**src/rtl/rvv_pkg.sv**
```systemverilog
// Types and width helpers shared by the RVV front end, command queue and backend issue.
// Pure declarations; no logic and no timing.
package rvv_pkg;

   localparam int ISSUE_LANE = 4;

   typedef struct packed {
      logic [7:0] op;
      logic [4:0] vd;
      logic [4:0] vs1;
      logic [4:0] vs2;
      logic [8:0] tag;
   } RVVCmd;

   // Bits needed to hold any count from 0 to n inclusive.
   function automatic int cnt_w(input int n);
      return (n < 1) ? 1 : $clog2(n + 1);
   endfunction

endpackage

```
**src/rtl/rvv_prefix_count.sv**
```systemverilog
// Counts the run of ones starting at bit 0 of a W-bit vector (prefix, not popcount).
// Purely combinational; no flow control of its own.
module rvv_prefix_count
   import rvv_pkg::*;
#(
   parameter int W = 4
) (
   input  logic [W-1:0]          vec,
   output logic [cnt_w(W)-1:0]   count
);

   localparam int CW = cnt_w(W);

   logic run;

   always_comb begin
      count = '0;
      run   = 1'b1;
      for (int i = 0; i < W; i++) begin
         if (run && vec[i]) begin
            count = CW'(i + 1);
         end else begin
            run = 1'b0;
         end
      end
   end

endmodule

```
**src/rtl/rvv_cmd_queue.sv**
```systemverilog
// Multi-lane in-order command queue: up to ENQ_W writes and DEQ_W prefix-contiguous pops per cycle.
// One-cycle enqueue-to-visible latency; producer is throttled by a clamped credit, excess lanes drop.
module rvv_cmd_queue
   import rvv_pkg::*;
#(
   parameter type T          = RVVCmd,
   parameter int  ENQ_W      = 4,
   parameter int  DEQ_W      = ISSUE_LANE,
   parameter int  DEPTH      = 16,
   parameter int  HEADROOM   = 4,
   parameter int  CREDIT_MAX = 2 * ENQ_W
) (
   input  logic                         clk,
   input  logic                         rst,
   input  logic                         flush,
   input  logic [cnt_w(ENQ_W)-1:0]      enq_count,
   input  T     [ENQ_W-1:0]             enq_data,
   output logic [cnt_w(CREDIT_MAX)-1:0] credit,
   output logic [DEQ_W-1:0]             deq_valid,
   output T     [DEQ_W-1:0]             deq_data,
   input  logic [DEQ_W-1:0]             deq_ready,
   output logic [cnt_w(DEPTH)-1:0]      fill,
   output logic                         overflow_err,
   output logic                         underflow_err
);

   localparam int PW = (DEPTH > 1) ? $clog2(DEPTH) : 1;
   localparam int FW = cnt_w(DEPTH);
   localparam int DW = cnt_w(DEQ_W);
   localparam int CW = cnt_w(CREDIT_MAX);

   T               mem [DEPTH];
   logic [PW-1:0]  head;
   logic [PW-1:0]  tail;
   logic [FW-1:0]  free_cnt;
   logic [FW-1:0]  enq_n;
   logic [DW-1:0]  deq_n;
   logic           ovf_hit;
   logic           udf_hit;
   logic signed [FW:0] avail;

   // Pointer advance modulo DEPTH with an explicit wrap so non-power-of-two depths work.
   function automatic logic [PW-1:0] ptr_add(input logic [PW-1:0] p, input logic [FW-1:0] n);
      logic [FW:0] s;
      s = (FW+1)'(p) + (FW+1)'(n);
      if (s > (FW+1)'(DEPTH - 1)) begin
         s = s - (FW+1)'(DEPTH);
      end
      return s[PW-1:0];
   endfunction

   always_comb begin
      for (int i = 0; i < DEQ_W; i++) begin
         deq_valid[i] = FW'(i) < fill;
         deq_data[i]  = mem[ptr_add(head, FW'(i))];
      end
   end

   rvv_prefix_count #(.W(DEQ_W)) u_deq_count (
      .vec   (deq_valid & deq_ready),
      .count (deq_n)
   );

   // Space freed by this cycle's pops is deliberately not reused until next cycle.
   assign free_cnt = FW'(DEPTH) - fill;
   assign ovf_hit  = FW'(enq_count) > free_cnt;
   assign enq_n    = ovf_hit ? free_cnt : FW'(enq_count);
   assign udf_hit  = |(deq_ready & ~deq_valid);

   always_ff @(posedge clk or posedge rst) begin
      if (rst) begin
         head <= '0;
         tail <= '0;
         fill <= '0;
      end else if (flush) begin
         head <= '0;
         tail <= '0;
         fill <= '0;
      end else begin
         head <= ptr_add(head, FW'(deq_n));
         tail <= ptr_add(tail, enq_n);
         fill <= fill + enq_n - FW'(deq_n);
      end
   end

   // Payload storage carries no reset; entries are only observed once fill covers them.
   always_ff @(posedge clk) begin
      for (int k = 0; k < ENQ_W; k++) begin
         if (!flush && (FW'(k) < enq_n)) begin
            mem[ptr_add(tail, FW'(k))] <= enq_data[k];
         end
      end
   end

   always_ff @(posedge clk or posedge rst) begin
      if (rst) begin
         overflow_err  <= 1'b0;
         underflow_err <= 1'b0;
      end else begin
         if (ovf_hit) overflow_err  <= 1'b1;
         if (udf_hit) underflow_err <= 1'b1;
      end
   end

   // Signed and one bit wider than fill so a queue fuller than the headroom mark clamps to zero.
   assign avail = $signed((FW+1)'(DEPTH - HEADROOM)) - $signed({1'b0, fill});

   always_comb begin
      if (avail < 0) begin
         credit = '0;
      end else if (int'(avail) > CREDIT_MAX) begin
         credit = CW'(CREDIT_MAX);
      end else begin
         credit = CW'(avail);
      end
   end

endmodule

```
**config.mk**
```make
export PLATFORM = asap7
export DESIGN_NAME = rvv_cmd_queue
export DESIGN_NICKNAME = d
export VERILOG_FILES = /design/src/rtl/rvv_pkg.sv /design/src/rtl/rvv_prefix_count.sv /design/src/rtl/rvv_cmd_queue.sv
export SDC_FILE = /design/constraint.sdc
export NUM_CORES = 2
export LEC_CHECK = 0
export BUFFER_PORTS_ARGS = -buffer_cell BUFx2_ASAP7_75t_R
export CAP_MARGIN = 30
export CORE_MARGIN = 1.5
export CORE_UTILIZATION = 27
export CORNER = TC
export DETAILED_ROUTE_END_ITERATION = 10
export PLACE_DENSITY_LB_ADDON = 0.2
export SLEW_MARGIN = 20
export SYNTH_ARGS = -nofsm -noshare
export SYNTH_HDL_FRONTEND = slang
export SYNTH_SLANG_ARGS = --single-unit
```
**constraint.sdc**
```tcl
# times in ps, capacitances in fF
create_clock -name clk -period 640 [get_ports clk]
set_clock_uncertainty 20 [all_clocks]
set_input_delay 32 -clock clk [delete_from_list [all_inputs] [get_ports clk]]
set_output_delay 32 -clock clk [all_outputs]
set_load 0.5 [all_outputs]
```
[Word-level counts from Yosys, hierarchy flattened]
Memories as Yosys holds them, arrays and structs flattened.
Cells that the tools add are included.
Storage, ports and cells
  flip-flop bits (word level): 15
  RAM bits: 512
  input port bits: 138
  output and inout port bits: 143
  word-level logic and storage cells: 96
  memories: 1
Memory list
  mem: depth 16, bits a word 32, rd ports 4, clocked after memory_dff 0, wr ports 4, line rvv_cmd_queue.sv:32  | T mem [DEPTH];
Operators by class
  add/subtract/negate cells: 22
  magnitude comparators: 21
  mux-type cells: 35
  bitwise logic cells: 3
  reduce and logical (&&, ||, !) cells: 9
Operators by type and width (number)
  4-bit two-way mux: 18
  4-bit by 1-bit subtractor with 4-bit output (second input constant): 10
  5-bit by 4-bit greater-than comparator with 1-bit output (second input constant): 7
  4-bit by 2-bit adder with 5-bit output (second input constant): 4
  1-bit by 5-bit less-than comparator with 1-bit output (first input constant): 4
  2-bit by 5-bit less-than comparator with 1-bit output (first input constant): 4
  1-bit two-way mux: 12
  4-bit by 1-bit adder with 5-bit output (second input constant): 2
  5-bit two-way mux: 2
  3-bit two-way mux: 3
  4-bit bitwise AND: 2
  4-bit greater-than comparator (second input constant): 2
  1-bit logical AND: 7
  4-bit by 5-bit adder with 6-bit output: 1
  6-bit by 4-bit greater-than comparator with 1-bit output (second input constant): 1
  6-bit by 5-bit greater-than comparator with 1-bit output (second input constant): 1
  6-bit by 1-bit less-than comparator with 1-bit output (second input constant): 1
  4-bit by 5-bit subtractor with 6-bit output (first input constant): 1
  4-bit by 3-bit adder with 5-bit output: 1
  5-bit adder: 1
  3-bit by 5-bit greater-than comparator with 1-bit output: 1
  5-bit by 3-bit subtractor with 5-bit output: 1
  5-bit subtractor (first input constant): 1
  4-bit NOT: 1
  2 further kinds: 2

[Depth between registers and ports, before layout]
  word-level depth: 13
  depth in mapped cells: 15

[Modules after synthesis]
From an unflattened synthesis, not the netlist that was laid out.
Unflattened totals
  cells, all modules: 7272
  area total of the unflattened synthesis: 809.832 um^2
By module, submodules not included
  rvv_cmd_queue: times used 1, cells each 7266, area an instance 809.292 um^2
  rvv_prefix_count: times used 1, cells each 6, area an instance 0.539 um^2

[Worst setup path after synthesis]
OpenSTA, ideal clock, no wires.
  path type: reg-to-reg
  from: register fill[1]
  to: register fill[4]
  arrival: 499.5 ps
  data required time: 601.2 ps
  slack: 101.8 ps
  cell stages (with the launch flop): 16
  path buffers: 2
  period minus slack after synthesis: 538.2 ps
  cells stage by stage: DFFASRHQNx1 -> BUFx6f -> OA21x2 -> OR3x1 -> AOI21x1 -> NOR3x1 -> BUFx2 -> OR2x2 -> FAx1 -> INVx1 -> FAx1 -> MAJx2 -> AND3x1 -> AO21x1 -> XNOR2x2 -> AND2x2
On the way
  word-level cells in the longest chain between the ends: 11
  elaborated cells between the ends (all ways): 21
RTL lines
  start, declared: line rvv_cmd_queue.sv:22  | output logic [cnt_w(DEPTH)-1:0] fill,
  start signal, assigned: line rvv_cmd_queue.sv:82  | fill <= fill + enq_n - FW'(deq_n);
  branches (longest 9 deep; another with 5-bit subtractor)
  5-bit by 3-bit subtractor with 5-bit output (*): line rvv_cmd_queue.sv:82
  5-bit two-way mux (*): line rvv_cmd_queue.sv:75  | end else if (flush) begin
Every way passes the cells marked *.
A chain may end at the register's enable or synchronous reset.

==> qor.csv <==
stage,metric,value,unit
logic_synthesis,yosysTopAreaCell,DFFHQNx1,
sta,rsz0062_at_grt,false,
setup_path,cp-start-kind,flop,
sta,tns,0,ps
logic_synthesis,synth_cell_types,50,
sta,max_freq,1570,MHz
grt,track_usage,0.140,
status,outcome,"complete, no violations",
sta,relSlewSlack,0.256,
detailed_routing,vias_per_cell,10.3,
logic_synthesis,async_flop_share,0.0285,
cells_and_area,design_area,892,um^2
setup_path,setup.worst_path.end,deq_data[34],
sta,tightest_slew,238,ps
logic_synthesis,synthTopCellsByArea,"DFFHQNx1 (18%), OA21x2 (9.1%), AO21x1 (8.9%)",
detailed_routing,via_count,83200,
sta,setup_viol,0,
power_and_ir_drop,ir_drop,3230,uV
detailed_routing,drt_iter0_markers,2333,
logic_synthesis,ys_warn_count,1,
sta,timing_hold_violations_final,0,
clock_network,clock_path_buffers,3,
sta,drv_slew,0,
setup_path,cp_data_arrival_time,584,ps
placed_design,port_buffers,280,
die,die_w,58.9,um
placed_design,dp_slack,43.4,ps
clock_network,cts_tree,built,
min_path,min_from,enq_data[38],
grt,grt_pass1_vias,65100,
sta,min_period,636,ps
detailed_routing,drt-wirelength-per-cell,5.32,um
power_and_ir_drop,cellLeakagePower,786,nW
logic_synthesis,syn-cell-area,843,um^2
placed_design,place_area,845,um^2
clock_network,root_buffer,BUFx16f,
power_and_ir_drop,p_per_area,12300,mW/mm^2
detailed_routing,ant_nets,0,
flow_run,maxCapViolCount,0,
setup_path,critPathKind,reg -> out,
logic_synthesis,synthCells,7388,
die,die_area,0.00347,mm^2
die,num_io_pins,281,
setup_path,r2r-start,fill[1]$_DFF_PP0_,
grt,grt_pass1_wl,55400,um
cells_and_area,diodes,0,
setup_path,reg2reg_to,mem[6][10]$_DFFE_PP_,
logic_synthesis,synth_ff_type,DFFHQNx1,
logic_synthesis,ys_seq_elements,527,
setup_path,crit_required,588,ps
cells_and_area,num-fill-cells,14700,
die,core_area,0.00311,mm^2
clock_network,htree_levels,1,
detailed_routing,drt-total-wl,43100,um
cells_and_area,fin_nets,7609,
sta,post-route-period-util,0.994,
cells_and_area,final_util,0.287,
setup_path,r2r_slack,11,ps
logic_synthesis,synth_top_area_frac,0.177,
die,start_util,0.271,
setup_path,startpoint,head[0]$_DFF_PP0_,
die,num_rows,206,
logic_synthesis,yosysSeqAreaShare,0.184,
clock_network,cts_buffers,31,
clock_network,clock_sinks,527,
clock_network,worstSkewPairLatency,94,ps
min_path,holdPathStages,5,
logic_synthesis,synth.most_common_cell,AO21x1,
min_path,hold_class,in -> reg,
setup_path,ff2ff_path_depth,13,
placed_design,hpwl,31300,um
sta,worst_slack,4.14,ps
detailed_routing,drc,0,
clock_network,clk_pin_slew,17,ps
power_and_ir_drop,total_power,11.0,mW
logic_synthesis,avgSynthCellArea,0.114,um^2
cells_and_area,drive_above_1_share,0.404,
grt,grt_max_degree,119,
cells_and_area,area_delta_synth_final,5.89,%
setup_path,worstPathMaxFanout,58,
grt,overflow,0,
setup_path,worstSetupEndpointType,output port,
logic_synthesis,ys_top_cells_by_count,"AO21x1 (859), BUFx2 (793), OA21x2 (748)",
die,die_h,58.9,um
detailed_routing,firstDrtPassIters,5,
placed_design,place_congestion,0.626,
-- placed cells by master, fill, tap and decap left out, types with 15 or more instances in the layout --
master and n:
AO21x1 859, OA21x2 748, NAND2x1 716, BUFx2 639, OA211x2 638, DFFHQNx1 512
AND2x2 462, OAI21x1 413, OAI22x1 311, AOI21x1 307, INVx1 298, AO221x1 245
BUFx3 181, NOR2x1 169, OR3x1 147, AOI22x1 146, OR2x2 104, AO22x1 101
BUFx6f 101, AND3x1 51, AO32x1 51, AOI221x1 41, BUFx24 35, AOI211x1 21
OA22x2 20, BUFx10 17, OR4x1 15, DFFASRHQNx1 15, TIEHIx1 15
-- metrics by stage --
| stage | hold WS [ps] | std cells |
|---|---|---|
| after global placement | 32.2 | 7678 |
| after floorplan | 21.1 | 7402 |
| after global routing | 7.66 | 8106 |
| after CTS | 0.0554 | 8093 |
| final | 12.4 | 8106 |
| after detailed placement | 32.4 | 7678 |
-- worst min-delay path by stage --
stage                                  to  slack (ps)
finish                mem[3][6]$_DFFE_PP_          12
detailed placement   mem[2][15]$_DFFE_PP_          32
CTS                   mem[3][2]$_DFFE_PP_        0.06
global route          mem[8][2]$_DFFE_PP_           8
global placement    mem[11][26]$_DFFE_PP_          32
floorplan            mem[9][10]$_DFFE_PP_          21
-- routing by layer --
layer	track usage	wire length, um	up-vias
M7	0.0000791	2	-
M6	0.00227	79	2
M5	0.0164	825	30
M4	0.0991	8150	571
M3	0.228	16800	8125
M2	0.348	17300	47300
M1	-	-	27200
-- flip-flops by register name, indices dropped and copies added (netlist names) --
| register | cells |
|---|---|
| tail | 4 |
| overflow_err | 1 |
| underflow_err | 1 |
| head | 4 |
| mem | 512 |
| fill | 5 |
-- logic make-up (layout without fill, tap and decap cells) --
group / after synthesis / in the layout / synth area share
flops: 527 / 527 / 0.184
compound gates: 3908 / 3908 / 0.531
xor+xnor: 17 / 18 / 0.00324
buf+inv: 1223 / 1305 / 0.100
fa+ha+maj: 10 / 10 / 0.00225
other cells: 1 / 15 / 0.0000519
simple gates: 1702 / 1703 / 0.179
-- critical path, stage by stage (launching register included) --
cell and delay (ps):
DFFASRHQNx1 76, BUFx4f 35, BUFx10 38, OR3x1 57, XNOR2x2 54, BUFx6f 38
OA211x2 65, OR3x1 29, OA21x2 19, BUFx2 21
-- power breakdown --
| group | switching, mW | leakage (nW) | internal (mW) | total [mW] |
|---|---|---|---|---|
| Sequential | 0.935 | 119 | 1.88 | 2.82 |
| Clock | 0.428 | 27.1 | 0.550 | 0.978 |
| Combinational | 3.70 | 640 | 3.48 | 7.18 |
| Total | 5.07 | 786 | 5.91 | 11.0 |
-- area by class of cell --
cell class / count / area [um^2] / share of cell area
Multi-Input combinational cell: 5639 / 604 / 0.677
Sequential cell: 527 / 155 / 0.174
Timing Repair Buffer: 942 / 82.5 / 0.0925
Tap cell: 620 / 18.1 / 0.0203
Clock buffer: 38 / 15.0 / 0.0168
Inverter: 307 / 13.7 / 0.0153
Clock inverter: 18 / 3.72 / 0.00417
Tie cell: 15 / 0.656 / 0.000735
-- timing repair --
item                                    4_1_cts  5_1_grt
gates cloned                                  0        3
setup buffers                                 1        6
hold buffers                                358        0
endpoints found under the hold margin       510        0
resized for setup                             0       10
pin swaps                                     0        5
endpoints found under the setup margin       15       14
Power figures use the tool's default switching activity.
